## src/rtl/csr_pkg.sv

```systemverilog
// Shared CSR definitions: Zicsr op encoding, machine-mode CSR addresses,
// access-unit FSM states and the latched request payload.
package csr_pkg;

    localparam int unsigned CSR_AW = 12;
    localparam int unsigned CSR_DW = 32;

    typedef enum logic [1:0] {
        CSR_OP_ILL = 2'b00,
        CSR_OP_RW  = 2'b01,
        CSR_OP_RS  = 2'b10,
        CSR_OP_RC  = 2'b11
    } csr_op_e;

    typedef enum logic [2:0] {
        ST_IDLE = 3'd0,
        ST_RD   = 3'd1,
        ST_CAP  = 3'd2,
        ST_WR   = 3'd3,
        ST_RSP  = 3'd4
    } csr_state_e;

    localparam logic [CSR_AW-1:0] CSR_MSTATUS       = 12'h300;
    localparam logic [CSR_AW-1:0] CSR_MISA          = 12'h301;
    localparam logic [CSR_AW-1:0] CSR_MIE           = 12'h304;
    localparam logic [CSR_AW-1:0] CSR_MTVEC         = 12'h305;
    localparam logic [CSR_AW-1:0] CSR_MCOUNTEREN    = 12'h306;
    localparam logic [CSR_AW-1:0] CSR_MSTATUSH      = 12'h310;
    localparam logic [CSR_AW-1:0] CSR_MCOUNTINHIBIT = 12'h320;
    localparam logic [CSR_AW-1:0] CSR_MSCRATCH      = 12'h340;
    localparam logic [CSR_AW-1:0] CSR_MEPC          = 12'h341;
    localparam logic [CSR_AW-1:0] CSR_MCAUSE        = 12'h342;
    localparam logic [CSR_AW-1:0] CSR_MTVAL         = 12'h343;
    localparam logic [CSR_AW-1:0] CSR_MIP           = 12'h344;
    localparam logic [CSR_AW-1:0] CSR_MCYCLE        = 12'hB00;
    localparam logic [CSR_AW-1:0] CSR_MINSTRET      = 12'hB02;
    localparam logic [CSR_AW-1:0] CSR_MCYCLEH       = 12'hB80;
    localparam logic [CSR_AW-1:0] CSR_MINSTRETH     = 12'hB82;
    localparam logic [CSR_AW-1:0] CSR_MVENDORID     = 12'hF11;
    localparam logic [CSR_AW-1:0] CSR_MARCHID       = 12'hF12;
    localparam logic [CSR_AW-1:0] CSR_MIMPID        = 12'hF13;
    localparam logic [CSR_AW-1:0] CSR_MHARTID       = 12'hF14;

    // Request fields kept for the lifetime of one access.
    typedef struct packed {
        csr_op_e                 op;
        logic [CSR_AW-1:0]       addr;
        logic [CSR_DW-1:0]       operand;
        logic                    do_write;
    } csr_req_t;

endpackage

```

## src/rtl/csr_addr_decode.sv

```systemverilog
// Combinational CSR address decode.
//   addr_i        : CSR address
//   implemented_c : address maps to an implemented CSR
//   read_only_c   : address lies in the read-only space (addr[11:10] == 2'b11)
module csr_addr_decode
    import csr_pkg::*;
(
    input  logic [CSR_AW-1:0] addr_i,
    output logic              implemented_c,
    output logic              read_only_c
);

    always_comb begin
        implemented_c = 1'b0;
        case (addr_i)
            CSR_MSTATUS, CSR_MISA, CSR_MIE, CSR_MTVEC, CSR_MCOUNTEREN,
            CSR_MSTATUSH, CSR_MCOUNTINHIBIT,
            CSR_MSCRATCH, CSR_MEPC, CSR_MCAUSE, CSR_MTVAL, CSR_MIP,
            CSR_MCYCLE, CSR_MCYCLEH, CSR_MINSTRET, CSR_MINSTRETH,
            CSR_MVENDORID, CSR_MARCHID, CSR_MIMPID, CSR_MHARTID:
                implemented_c = 1'b1;
            default:
                implemented_c = 1'b0;
        endcase
        read_only_c = (addr_i[11:10] == 2'b11);
    end

endmodule

```

## src/rtl/csr_access_unit.sv

```systemverilog
// Zicsr access sequencer between execute and the CSR register file.
// Takes one request at a time, reads the old value, computes the RW/RS/RC
// result, writes it back and returns the old value (or an illegal flag).
//   clk_i, rst_i        : clock, synchronous active-high reset
//   flush_i             : abort in-flight request / block acceptance
//   req_*               : request handshake and fields from execute
//   rsp_*               : response handshake back to execute
//   csr_re_o/raddr/rdata: register-file read port (data one cycle after re)
//   csr_we_o/waddr/wdata: register-file write port
module csr_access_unit
    import csr_pkg::*;
(
    input  logic              clk_i,
    input  logic              rst_i,
    input  logic              flush_i,
    input  logic              req_valid_i,
    output logic              req_ready_o,
    input  logic [1:0]        req_op_i,
    input  logic [CSR_AW-1:0] req_addr_i,
    input  logic [CSR_DW-1:0] req_operand_i,
    input  logic              req_rd_nz_i,
    input  logic              req_src_nz_i,
    output logic              rsp_valid_o,
    input  logic              rsp_ready_i,
    output logic [CSR_DW-1:0] rsp_rdata_o,
    output logic              rsp_illegal_o,
    output logic              csr_re_o,
    output logic [CSR_AW-1:0] csr_raddr_o,
    input  logic [CSR_DW-1:0] csr_rdata_i,
    output logic              csr_we_o,
    output logic [CSR_AW-1:0] csr_waddr_o,
    output logic [CSR_DW-1:0] csr_wdata_o
);

    csr_state_e        state_q, state_d;
    csr_req_t          req_q, req_d;
    logic [CSR_DW-1:0] rdata_q, rdata_d;
    logic [CSR_DW-1:0] wdata_q, wdata_d;
    logic              illegal_q, illegal_d;
    logic              ready_q, ready_d;
    logic              re_q, re_d;
    logic              we_q, we_d;
    logic              rsp_valid_q, rsp_valid_d;

    logic              implemented_c;
    logic              read_only_c;
    csr_op_e           new_op;
    logic              new_do_read;
    logic              new_do_write;
    logic              new_illegal;

    csr_addr_decode u_addr_decode (
        .addr_i        (req_addr_i),
        .implemented_c (implemented_c),
        .read_only_c   (read_only_c)
    );

    // Flush in IDLE blocks acceptance in the same cycle.
    assign req_ready_o   = ready_q && !flush_i;
    assign rsp_valid_o   = rsp_valid_q;
    assign rsp_rdata_o   = rdata_q;
    assign rsp_illegal_o = illegal_q;
    assign csr_re_o      = re_q;
    assign csr_raddr_o   = req_q.addr;
    assign csr_we_o      = we_q;
    assign csr_waddr_o   = req_q.addr;
    assign csr_wdata_o   = wdata_q;

    // Next-state, datapath and registered-output decode.
    always_comb begin
        state_d   = state_q;
        req_d     = req_q;
        rdata_d   = rdata_q;
        wdata_d   = wdata_q;
        illegal_d = illegal_q;

        new_op       = csr_op_e'(req_op_i);
        // CSRRW with rd=x0 skips the read; RS/RC with a zero source skip the write.
        new_do_read  = !((new_op == CSR_OP_RW) && !req_rd_nz_i);
        new_do_write = (new_op == CSR_OP_RW) || req_src_nz_i;
        new_illegal  = (new_op == CSR_OP_ILL) || !implemented_c ||
                       (new_do_write && read_only_c);

        case (state_q)
            ST_IDLE: begin
                if (req_valid_i && req_ready_o) begin
                    req_d.op       = new_op;
                    req_d.addr     = req_addr_i;
                    req_d.operand  = req_operand_i;
                    req_d.do_write = new_do_write;
                    rdata_d        = '0;
                    // Write-only RW never passes CAP, so preload its write data.
                    wdata_d        = req_operand_i;
                    illegal_d      = new_illegal;
                    if (new_illegal)      state_d = ST_RSP;
                    else if (new_do_read) state_d = ST_RD;
                    else                  state_d = ST_WR;
                end
            end
            ST_RD: begin
                state_d = flush_i ? ST_IDLE : ST_CAP;
            end
            ST_CAP: begin
                if (flush_i) begin
                    state_d = ST_IDLE;
                end else begin
                    rdata_d = csr_rdata_i;
                    case (req_q.op)
                        CSR_OP_RS: wdata_d = csr_rdata_i | req_q.operand;
                        CSR_OP_RC: wdata_d = csr_rdata_i & ~req_q.operand;
                        default:   wdata_d = req_q.operand;
                    endcase
                    state_d = req_q.do_write ? ST_WR : ST_RSP;
                end
            end
            ST_WR: begin
                // The write pulse is already on the port this cycle; flush only drops the response.
                state_d = flush_i ? ST_IDLE : ST_RSP;
            end
            ST_RSP: begin
                if (flush_i || rsp_ready_i) state_d = ST_IDLE;
            end
            default: begin
                state_d = ST_IDLE;
            end
        endcase

        ready_d     = (state_d == ST_IDLE);
        re_d        = (state_d == ST_RD);
        we_d        = (state_d == ST_WR);
        rsp_valid_d = (state_d == ST_RSP);
    end

    // State and output registers.
    always_ff @(posedge clk_i) begin
        if (rst_i) begin
            state_q     <= ST_IDLE;
            req_q       <= '0;
            rdata_q     <= '0;
            wdata_q     <= '0;
            illegal_q   <= 1'b0;
            ready_q     <= 1'b1;
            re_q        <= 1'b0;
            we_q        <= 1'b0;
            rsp_valid_q <= 1'b0;
        end else begin
            state_q     <= state_d;
            req_q       <= req_d;
            rdata_q     <= rdata_d;
            wdata_q     <= wdata_d;
            illegal_q   <= illegal_d;
            ready_q     <= ready_d;
            re_q        <= re_d;
            we_q        <= we_d;
            rsp_valid_q <= rsp_valid_d;
        end
    end

endmodule
```

## config.mk

```make
export PLATFORM = asap7
export DESIGN_NAME = csr_access_unit
export DESIGN_NICKNAME = d
export VERILOG_FILES = /design/src/rtl/csr_pkg.sv /design/src/rtl/csr_addr_decode.sv /design/src/rtl/csr_access_unit.sv
export SDC_FILE = /design/constraint.sdc
export NUM_CORES = 1
export LEC_CHECK = 0
export BUFFER_PORTS_ARGS = -buffer_cell BUFx2_ASAP7_75t_R
export CORE_MARGIN = 1
export CORE_UTILIZATION = 38
export CORNER = WC
export DETAILED_ROUTE_END_ITERATION = 6
export PLACE_DENSITY = 0.61
export SETUP_SLACK_MARGIN = 10.0
export SLEW_MARGIN = 20
export SYNTH_ARGS = -nofsm -noshare
export SYNTH_HDL_FRONTEND = slang
export SYNTH_SLANG_ARGS = --single-unit
```

## constraint.sdc

```tcl
# times in ps, capacitances in fF
create_clock -name clk_i -period 560 [get_ports clk_i]
set_clock_uncertainty 5 [all_clocks]
set_input_delay 56 -clock clk_i [delete_from_list [all_inputs] [get_ports clk_i]]
set_output_delay 56 -clock clk_i [all_outputs]
set_load 5 [all_outputs]
```

==> flow_metrics.env, run 1 <==
export IMPL_outcome="finished, final reports clean"
export IMPL_ys_types=24
export IMPL_rsz0062_at_grt="false"
export IMPL_via_per_inst=6.58
export IMPL_track_usage_pct=8.37
export IMPL_clkSinkCount=118
export IMPL_slowest_delay_ps=109
export IMPL_drv_cap=0
export IMPL_cts_made_buffers=17
export IMPL_finalSetupViolCount=0
export IMPL_ys_seq_elements=118
export IMPL_fin_util_pct=46.9
export IMPL_combPwrFrac_pct=15.4
export IMPL_placed_cell_area_sq_um=99.0
export IMPL_critPathLaunchType="flop"
export IMPL_fmax_mhz=1980
export IMPL_synthAdderAreaFrac_pct=0
export IMPL_drtAntennaViolNets=0
export IMPL_root_buffer="BUFx4"
export IMPL_gp_congestion=0.532
export IMPL_synth_top_area_share_pct=37.8
export IMPL_synthToLayoutAreaGrowth_pct=20.0
export IMPL_maxSlewHeadroom_pct=27.5
export IMPL_layout_drive_gt1_share_pct=56.2
export IMPL_tightest_slew_ps=232
export IMPL_finalSetupTns_ps=0
export IMPL_power_switching_mw=0.128
export IMPL_grt_max_degree=65
export IMPL_p_seq_share_pct=40.2
export IMPL_design_area_sq_um=109
export IMPL_worstPathRequired_ps=656
export IMPL_power_density_mw_per_mm2=4920
export IMPL_antennaDiodeCount=0
export IMPL_period_minus_slack_ps=506
export IMPL_syn_avg_cell_area_sq_um=0.116
export IMPL_path_clk_slew_ps=21
export IMPL_syn_area_sq_um=90.9
export IMPL_clk_path_buf_depth=2
export IMPL_cp_end_kind="flop"
export IMPL_finalHoldViolCount=0
export IMPL_yosys_warnings=1
export IMPL_post_route_period_util_pct=90.3
export IMPL_synthCells=786
export IMPL_crit_type="reg2reg"
export IMPL_synth_nets=871
export IMPL_hp_class="in2reg"
export IMPL_cts_resized=0
export IMPL_synth_largest_area_cell="DFFHQNx1"
export IMPL_yosysMostFrequentCell="BUFx2"
export IMPL_tritoncts="done"
export IMPL_path_cells="NAND2x1, OR5x1, INVx1, AO21x2, BUFx2, AND3x1, OA21x2"
export IMPL_wl_um=2080
export IMPL_crit_fanout=19
export IMPL_ys_flop_type="DFFHQNx1"
export IMPL_p_clk_share_pct=44.4
export IMPL_vias=6906
export IMPL_drt_pass1_iterations=4
export IMPL_seq_area_frac_synth_pct=37.8
export IMPL_core_area_sq_um=233
export IMPL_grt_pass1_wl_um=3250
export IMPL_synthTopCellsByArea="DFFHQNx1 (38%), OA211x2 (12%), BUFx2 (10%)"
export IMPL_yosys_area_share_simple_pct=24.4
export IMPL_dpl_hpwl_um=1430
export IMPL_die_w_um=17.5
export IMPL_sw_frac_of_total_pct=23.9
export IMPL_fill_cells=1248
export IMPL_dieArea_sq_um=305
export IMPL_nets=1012
export IMPL_drt_iter0_markers=131
export IMPL_peakVddDrop_v=0.00176
export IMPL_gr_total_overflow=0
export IMPL_portBuffers=177
export IMPL_drc=0
export IMPL_p_int_mw=0.406
export IMPL_maxSlewViolCount=0
export IMPL_grt_pass1_vias=6639
export IMPL_h_tree_depth=4
export IMPL_io_pins=178
export IMPL_synth_comb_area_leader="simple AND/OR/NAND/NOR gates"
export IMPL_wl_per_cell_um=1.98
export IMPL_synth_xor_area_share_pct=0.176
export IMPL_synth_async_reset_ratio_pct=0
export IMPL_clk_latency_ps=124
export IMPL_synth_common_cells="BUFx2 (128), DFFHQNx1 (118), INVx1 (101)"
export IMPL_start_util_pct=39.1
export IMPL_cp_arrival_ps=601
export IMPL_num_rows=56
export IMPL_worst_path_max_delay_cell="OR5x1"
export IMPL_leakagePower_nw=1560
export IMPL_die_y_um=17.5
export IMPL_synth_compound_area_share_pct=22.0
[layout by cell type (no fill, tap or decap), drive strengths merged, types with 2 or more instances in the layout]
cell type	synthesis	final
AO21	21	21
OA211	90	90
NOR2	30	30
INV	102	105
NAND2	40	40
OR3	31	31
AO211	2	2
BUF	132	281
OR2	25	25
AND3	58	58
AND2	57	57
DFFHQN	118	118
OR5	4	4
OA21	63	63
OAI21	2	2
OR4	5	5
[flip-flops by register name, summed over array words and instances (netlist names)]
register	flops
csr_wdata_o	32
rsp_rdata_o	32
req_q	35
rsp_illegal_o	1
csr_raddr_o	12
csr_re_o	1
ready_q	1
csr_we_o	1
state_q	3
[timing repair]
item,4_1_cts,5_1_grt
setup buffers,0,0
hold buffers,62,0
endpoints found under the hold margin,63,0
[kinds of logic after synthesis]
kind of cell	Yosys count
simple gates	251
xor+xnor	1
compound gates	182
flops	118
buf+inv	234
[per-layer routing]
layer / routed length, um / global-route usage, % / up-vias
M1: - / - / 2807
M3: 956 / 16.2 / 411
M5: 79 / 2.72 / 0
M4: 207 / 3.15 / 98
M7: 0 / 0 / -
M2: 835 / 19.0 / 3590
M6: 0 / 0 / 0
[power by group through the flow]
| stage | sequential [mW] | clock, mW | combinational, mW |
|---|---|---|---|
| 6_report | 0.216 | 0.238 | 0.0826 |
| 5_1_grt | 0.216 | 0.247 | 0.0872 |
| 4_1_cts | 0.216 | 0.241 | 0.0834 |
| 3_5_place_dp | 0.222 | 0 | 0.0773 |
| 3_3_place_gp | 0.222 | 0 | 0.0772 |
| 2_1_floorplan | 0.221 | 0 | 0.0648 |
[final timing paths]
check,startpoint,endpoint,slack (ps),depth (start not counted)
setup / recovery,state_q[0]$_SDFF_PP0_,rsp_rdata_o[25]$_SDFFE_PP0P_,54,7
hold / removal,rst_i,state_q[1]$_SDFF_PP0_,7,4
setup reg to reg,state_q[0]$_SDFF_PP0_,rsp_rdata_o[25]$_SDFFE_PP0P_,54,7
hold reg to reg,csr_raddr_o[0]$_SDFFE_PP0P_,csr_raddr_o[0]$_SDFFE_PP0P_,113,2
[critical path: cells and delay by family, from the launching register on]
kind / cells / cell delay [ps]
simple gates: 3 / 172
flops: 1 / 99
compound gates: 2 / 102
buf+inv: 2 / 100
[through the flow]
| stage | total power, mW | std cells | hold slack [ps] | setup slack (ps) |
|---|---|---|---|---|
| after floorplan | 0.286 | 786 | 46.2 | 87.4 |
| after detailed placement | 0.299 | 958 | 88.4 | 54.7 |
| after global routing | 0.551 | 1050 | 0.126 | 30.8 |
| final | 0.536 | 1050 | 7.42 | 54.2 |
| after global placement | 0.299 | 958 | 87.8 | 57.2 |
| after CTS | 0.540 | 1050 | 2.58 | 55.4 |
[area by class of cell]
cell class | count | area, sq um | area share [%]
well taps | 112 | 3.27 | 2.99
inverters | 102 | 4.52 | 4.14
repair buffers | 254 | 18.9 | 17.3
flip-flops and latches | 118 | 34.4 | 31.5
clock inverters | 3 | 0.248 | 0.227
clock buffers | 27 | 5.38 | 4.93
multi-input cells | 434 | 42.4 | 38.8
(Power assumes the default switching activity.)
==> inputs of run 2 (changes only) <==
--- a/config.mk
+++ b/config.mk
@@ -6,11 +6,14 @@
 export NUM_CORES = 1
 export LEC_CHECK = 0
 export BUFFER_PORTS_ARGS = -buffer_cell BUFx2_ASAP7_75t_R
+export CAP_MARGIN = 20
+export CELL_PAD_IN_SITES_DETAIL_PLACEMENT = 1
+export CELL_PAD_IN_SITES_GLOBAL_PLACEMENT = 1
 export CORE_MARGIN = 1
 export CORE_UTILIZATION = 38
 export CORNER = WC
 export DETAILED_ROUTE_END_ITERATION = 6
-export PLACE_DENSITY = 0.61
+export PLACE_DENSITY = 0.77
 export SETUP_SLACK_MARGIN = 10.0
 export SLEW_MARGIN = 20
 export SYNTH_ARGS = -nofsm -noshare
==> constraint.sdc (replaced) <==
# times in ps, capacitances in fF
create_clock -name clk_i -period 498 [get_ports clk_i]
set_clock_uncertainty 5 [all_clocks]
set_input_delay 49.8 -clock clk_i [delete_from_list [all_inputs] [get_ports clk_i]]
set_output_delay 49.8 -clock clk_i [all_outputs]
set_load 5 [all_outputs]
==> run 2 against run 1 <==
First-iteration DRC count did not move; setup slack worse by 29 ps; sequential share of layout area is 1.0 points lower; critical path depth did not move; maximum frequency rose by 7.0%; core utilization increased by 1.5 points; critical path type unchanged; highest routed layer unchanged.
==> flow_metrics.env, run 2 (synthesized netlist as in run 1, its figures left out) <==
export IMPL_outcome="finished, final reports clean"
export IMPL_final_cell_mix="BUFx2 (280), DFFHQNx1 (118), INVx1 (99)"
export IMPL_place_ws_ps=29.3
export IMPL_fmax_mhz=2120
export IMPL_p_seq_share_pct=37.5
export IMPL_finalSetupTns_ps=0
export IMPL_power_total_mw=0.647
export IMPL_grt_pass1_vias=7091
export IMPL_peakVddDrop_v=0.00185
export IMPL_die_y_um=17.5
export IMPL_synthToLayoutAreaGrowth_pct=23.9
export IMPL_cp_end_kind="flop"
export IMPL_core_area_sq_um=233
export IMPL_num_rows=56
export IMPL_crit_fanout=5
export IMPL_clk_path_buf_depth=2
export IMPL_rsz0062_at_grt="false"
export IMPL_cts_made_buffers=17
export IMPL_h_tree_depth=4
export IMPL_clkSinkCount=118
export IMPL_wl_m2_um=877
export IMPL_design_area_sq_um=113
export IMPL_wl_um=2280
export IMPL_power_density_mw_per_mm2=5740
export IMPL_tritoncts="done"
export IMPL_start_util_pct=39.1
export IMPL_tightest_slew_ps=223
export IMPL_nets=1047
export IMPL_sw_frac_of_total_pct=23.6
export IMPL_cts_setup_buffers=0
export IMPL_combPwrFrac_pct=15.0
export IMPL_placed_cell_area_sq_um=99.1
export IMPL_drtAntennaViolNets=0
export IMPL_p_clk_share_pct=47.5
export IMPL_drv_cap=0
export IMPL_p_int_mw=0.492
export IMPL_root_buffer="BUFx4"
export IMPL_regMostFlops="req_q"
export IMPL_layout_drive_gt1_share_pct=57.8
export IMPL_route_m4_wl_um=193
export IMPL_period_minus_slack_ps=473
export IMPL_die_w_um=17.5
export IMPL_io_pins=178
export IMPL_dpl_hpwl_um=1530
export IMPL_timing_final_ws_setup_ps=25.5
export IMPL_fill_cells=1633
export IMPL_grt_max_degree=65
export IMPL_leakagePower_nw=1620
export IMPL_drt_pass1_iterations=4
export IMPL_finalSetupViolCount=0
export IMPL_grt_pass1_wl_um=3500
export IMPL_maxSlewHeadroom_pct=30.4
export IMPL_worstPathRequired_ps=602
export IMPL_post_route_period_util_pct=94.9
export IMPL_via_per_inst=6.71
export IMPL_dieArea_sq_um=305
export IMPL_wl_per_cell_um=2.10
export IMPL_antennaDiodeCount=0
export IMPL_power_switching_mw=0.153
export IMPL_drt_iter0_markers=131
export IMPL_maxSlewViolCount=0
export IMPL_wl_m3_um=1130
export IMPL_gr_total_overflow=0
export IMPL_largest_reg_flops=35
export IMPL_drc=0
export IMPL_whs_ps=4.68
export IMPL_cp_arrival_ps=576
export IMPL_crit_type="reg2reg"
export IMPL_track_usage_pct=8.98
export IMPL_vias=7297
export IMPL_layout_commonest_cell="BUFx2"
export IMPL_portBuffers=177
export IMPL_path_clk_slew_ps=22
export IMPL_clk_latency_ps=123
export IMPL_cts_resized=0
export IMPL_hp_class="in2reg"
export IMPL_critPathLaunchType="flop"
export IMPL_gp_congestion=0.534
export IMPL_finalHoldViolCount=0
run 2: worst max-delay path, stage by stage, from the launching register on:
cell	delay (ps)
DFFHQNx1	91
INVx2	26
OR5x1	88
OR5x1	94
AO211x2	46
OA211x2	61
NOR2x1	18
BUFx2	28
run 2: what timing repair did:
action	in CTS	in global routing
endpoints found under the hold margin	64	22
setup endpoints to repair	0	0
hold buffers	75	20
run 2: cell type report:
class | count | area [sq um] | area share [%]
Clock buffer | 28 | 6.24 | 5.54
Clock inverter | 4 | 0.365 | 0.324
Inverter | 102 | 4.52 | 4.01
Multi-Input combinational cell | 434 | 42.4 | 37.6
Sequential cell | 118 | 34.4 | 30.5
Tap cell | 112 | 3.27 | 2.90
Timing Repair Buffer | 289 | 21.5 | 19.1
run 2: layer usage:
metal	share of wire [%]	global-route usage (%)
M2	38	19.3
M3	49	18.6
M4	8.5	3.50
M5	3.6	2.33
M6	0	0
M7	0	0
run 2: power by group through the flow:
| stage | logic, mW | clock network [mW] | registers, mW |
|---|---|---|---|
| final | 0.0969 | 0.307 | 0.243 |
| after global routing | 0.102 | 0.317 | 0.243 |
| after CTS | 0.0953 | 0.310 | 0.243 |
| after detailed placement | 0.0870 | 0 | 0.250 |
| after global placement | 0.0866 | 0 | 0.249 |
| after floorplan | 0.0728 | 0 | 0.249 |
run 2: final timing paths:
check	startpoint	to	slack [ps]	depth (start not counted)
worst max register to register	state_q[2]$_SDFF_PP0_	state_q[1]$_SDFF_PP0_	25	7
worst min-delay path	req_src_nz_i	req_q[0]$_SDFFE_PP0P_	5	4
worst max-delay path	state_q[2]$_SDFF_PP0_	state_q[1]$_SDFF_PP0_	25	7
worst min register to register	csr_raddr_o[4]$_SDFFE_PP0P_	csr_raddr_o[4]$_SDFFE_PP0P_	113	2
run 2: metrics by stage:
step / std cells / utilization (%)
after floorplan: 786 / -
after global placement: 960 / 42.6
after detailed placement: 960 / 42.6
after CTS: 1067 / 47.8
after global routing: 1087 / 48.4
final: 1087 / 48.4
==> inputs of run 3 (changes only) <==
--- a/config.mk
+++ b/config.mk
@@ -9,6 +9,7 @@
 export CAP_MARGIN = 20
 export CELL_PAD_IN_SITES_DETAIL_PLACEMENT = 1
 export CELL_PAD_IN_SITES_GLOBAL_PLACEMENT = 1
+export CORE_ASPECT_RATIO = 1.1
 export CORE_MARGIN = 1
 export CORE_UTILIZATION = 38
 export CORNER = WC
==> run 3 against run 2 <==
The flow now finishes with violations (setup timing); design area rose by 1.1%; register-to-register slack lost 33 ps; die area hardly changed; worst hold slack improved by 2.0 ps; largest cell class unchanged; count of clock-buffer cells in the layout fell by 3; cell count rose by 1.3%; clock power fell by 13%.
==> flow_metrics.env, run 3 (synthesized netlist as in run 1, its figures left out) <==
export IMPL_regMostFlops="req_q"
export IMPL_worst_path_buf_inv=3
export IMPL_r2r_setup_slack_ps=-8
export IMPL_core_area_sq_um=234
export IMPL_timing_final_ws_setup_ps=-7.97
export IMPL_die_y_um=18.2
export IMPL_fmax_mhz=1980
export IMPL_clk_latency_ps=123
export IMPL_combPwrFrac_pct=16.4
export IMPL_num_rows=59
export IMPL_maxSlewViolCount=0
export IMPL_power_density_mw_per_mm2=5360
export IMPL_layout_commonest_cell="BUFx2"
export IMPL_p_clk_share_pct=43.8
export IMPL_antennaDiodeCount=0
export IMPL_drtAntennaViolNets=0
export IMPL_busiest_layer="M2"
export IMPL_path_delay_family="simple AND/OR/NAND/NOR gates"
export IMPL_whs_path_depth=3
export IMPL_min_from="req_operand_i[28]"
export IMPL_tightest_slew_ps=232
export IMPL_r2r_end="rsp_rdata_o[30]$_SDFFE_PP0P_"
export IMPL_drv_cap=0
export IMPL_gr_total_overflow=0
export IMPL_drt_pass1_iterations=4
export IMPL_period_minus_slack_ps=506
export IMPL_slowest_delay_ps=98
export IMPL_track_usage_pct=8.85
export IMPL_synthToLayoutAreaGrowth_pct=25.2
export IMPL_vias=7237
export IMPL_use_m2_pct=19.1
export IMPL_p_int_mw=0.455
export IMPL_crit_type="reg2reg"
export IMPL_cts_made_buffers=17
export IMPL_clkSinkCount=118
export IMPL_power_total_mw=0.610
export IMPL_grt_pass1_vias=7081
export IMPL_m4_usage_pct=3.21
export IMPL_fin_cells=1101
export IMPL_nets=1055
export IMPL_leakagePower_nw=1650
export IMPL_peakVddDrop_v=0.00176
export IMPL_worstPathRequired_ps=608
export IMPL_r2r_start="state_q[2]$_SDFF_PP0_"
export IMPL_dp_cells=964
export IMPL_clk_path_buf_depth=2
export IMPL_root_buffer="BUFx4"
export IMPL_gp_congestion=0.540
export IMPL_r2r_cells=7
export IMPL_maxSlewHeadroom_pct=27.4
export IMPL_tritoncts="done"
export IMPL_power_switching_mw=0.154
export IMPL_h_tree_depth=4
export IMPL_largest_reg_flops=35
export IMPL_post_route_period_util_pct=102
export IMPL_critPathMostFrequentCell="OA21x2"
export IMPL_crit_fanout=71
export IMPL_final_cell_mix="BUFx2 (287), DFFHQNx1 (118), INVx1 (99)"
export IMPL_worst_path_max_delay_cell="OR5x1"
export IMPL_grt_pass1_wl_um=3480
export IMPL_path_cells="INVx2, OR5x1, BUFx10, OA21x2, BUFx16f, AND2x4, OA21x2"
export IMPL_hp_class="in2reg"
export IMPL_finalSetupViolCount=12
export IMPL_place_ws_ps=-0.126
export IMPL_cp_end_kind="flop"
export IMPL_finalHoldViolCount=0
export IMPL_layout_drive_gt1_share_pct=58.8
export IMPL_grt_max_degree=72
export IMPL_die_w_um=16.7
export IMPL_drc=0
export IMPL_critPathLaunchType="flop"
export IMPL_grt_use_m3_pct=18.1
export IMPL_portBuffers=177
export IMPL_io_pins=178
export IMPL_drt_iter0_markers=148
export IMPL_placed_cell_area_sq_um=99.3
export IMPL_dpl_hpwl_um=1470
export IMPL_cp_arrival_ps=616
export IMPL_sw_frac_of_total_pct=25.2
export IMPL_design_area_sq_um=114
export IMPL_dieArea_sq_um=305
export IMPL_wl_per_cell_um=2.04
export IMPL_via_per_inst=6.57
export IMPL_wl_um=2250
export IMPL_start_util_pct=38.9
export IMPL_p_seq_share_pct=39.8
export IMPL_path_clk_slew_ps=21
export IMPL_outcome="complete, but fails checks"
export IMPL_min_to="csr_wdata_o[28]$_SDFFE_PP0P_"
export IMPL_violations="setup timing"
run 3: how the worst max path moves through the flow:
stage / start / endpoint / slack (ps) / cells past startpoint
2_1_floorplan: state_q[2]$_SDFF_PP0_ / rsp_rdata_o[0]$_SDFFE_PP0P_ / 25 / 9
3_3_place_gp: state_q[2]$_SDFF_PP0_ / rsp_rdata_o[17]$_SDFFE_PP0P_ / 9 / 7
3_5_place_dp: state_q[2]$_SDFF_PP0_ / csr_wdata_o[25]$_SDFFE_PP0P_ / -0.1 / 7
4_1_cts: state_q[2]$_SDFF_PP0_ / rsp_rdata_o[31]$_SDFFE_PP0P_ / 23 / 7
5_1_grt: state_q[2]$_SDFF_PP0_ / rsp_rdata_o[30]$_SDFFE_PP0P_ / -9 / 7
6_report: state_q[2]$_SDFF_PP0_ / rsp_rdata_o[30]$_SDFFE_PP0P_ / -8 / 7
run 3: layer usage:
metal  share of wire (%)  routed length [um]
M3                    48                1080
M4                   8.4                 188
M7                     0                   0
M5                   4.2                  95
M6                     0                   0
M2                    39                 880
run 3: final cells by class:
class | instances | area [sq um]
clock buffers | 25 | 5.07
clock inverters | 7 | 0.612
fillers | 1640 | 120
inverters | 102 | 4.52
multi-input cells | 434 | 43.3
flip-flops and latches | 118 | 34.4
well taps | 118 | 3.44
repair buffers | 297 | 22.5
run 3: power by group through the flow:
stage	clock network, mW	registers (mW)	logic, mW
finish	0.267	0.243	0.100
global route	0.278	0.243	0.105
CTS	0.270	0.243	0.0955
detailed placement	0	0.250	0.0868
global placement	0	0.249	0.0864
floorplan	0	0.249	0.0728
run 3: per-stage QoR:
stage	util, %	TNS, ps	hold WS [ps]
after floorplan	-	0	40.0
after global placement	42.4	0	83.9
after detailed placement	42.4	-0.126	84.8
after CTS	47.3	0	0.0343
after global routing	48.7	-44.1	0.109
final	48.7	-25.9	6.63
run 3: repair_timing:
| item | 4_1_cts | 5_1_grt |
|---|---|---|
| setup endpoints to repair | 64 | 48 |
| pin swaps | 0 | 2 |
| resized for setup | 5 | 20 |
| setup buffers | 0 | 6 |
| hold buffers | 78 | 20 |
| endpoints found under the hold margin | 69 | 22 |
| cloned | 0 | 1 |
run 3: worst reg2reg max path, delay by kind of cell, from the launching register on:
kind                   cells  stage delay, ps
AOI/OAI and AO/OA          2              68
DFF                        1              85
and+or+nand+nor            2             234
buffers and inverters      3             107
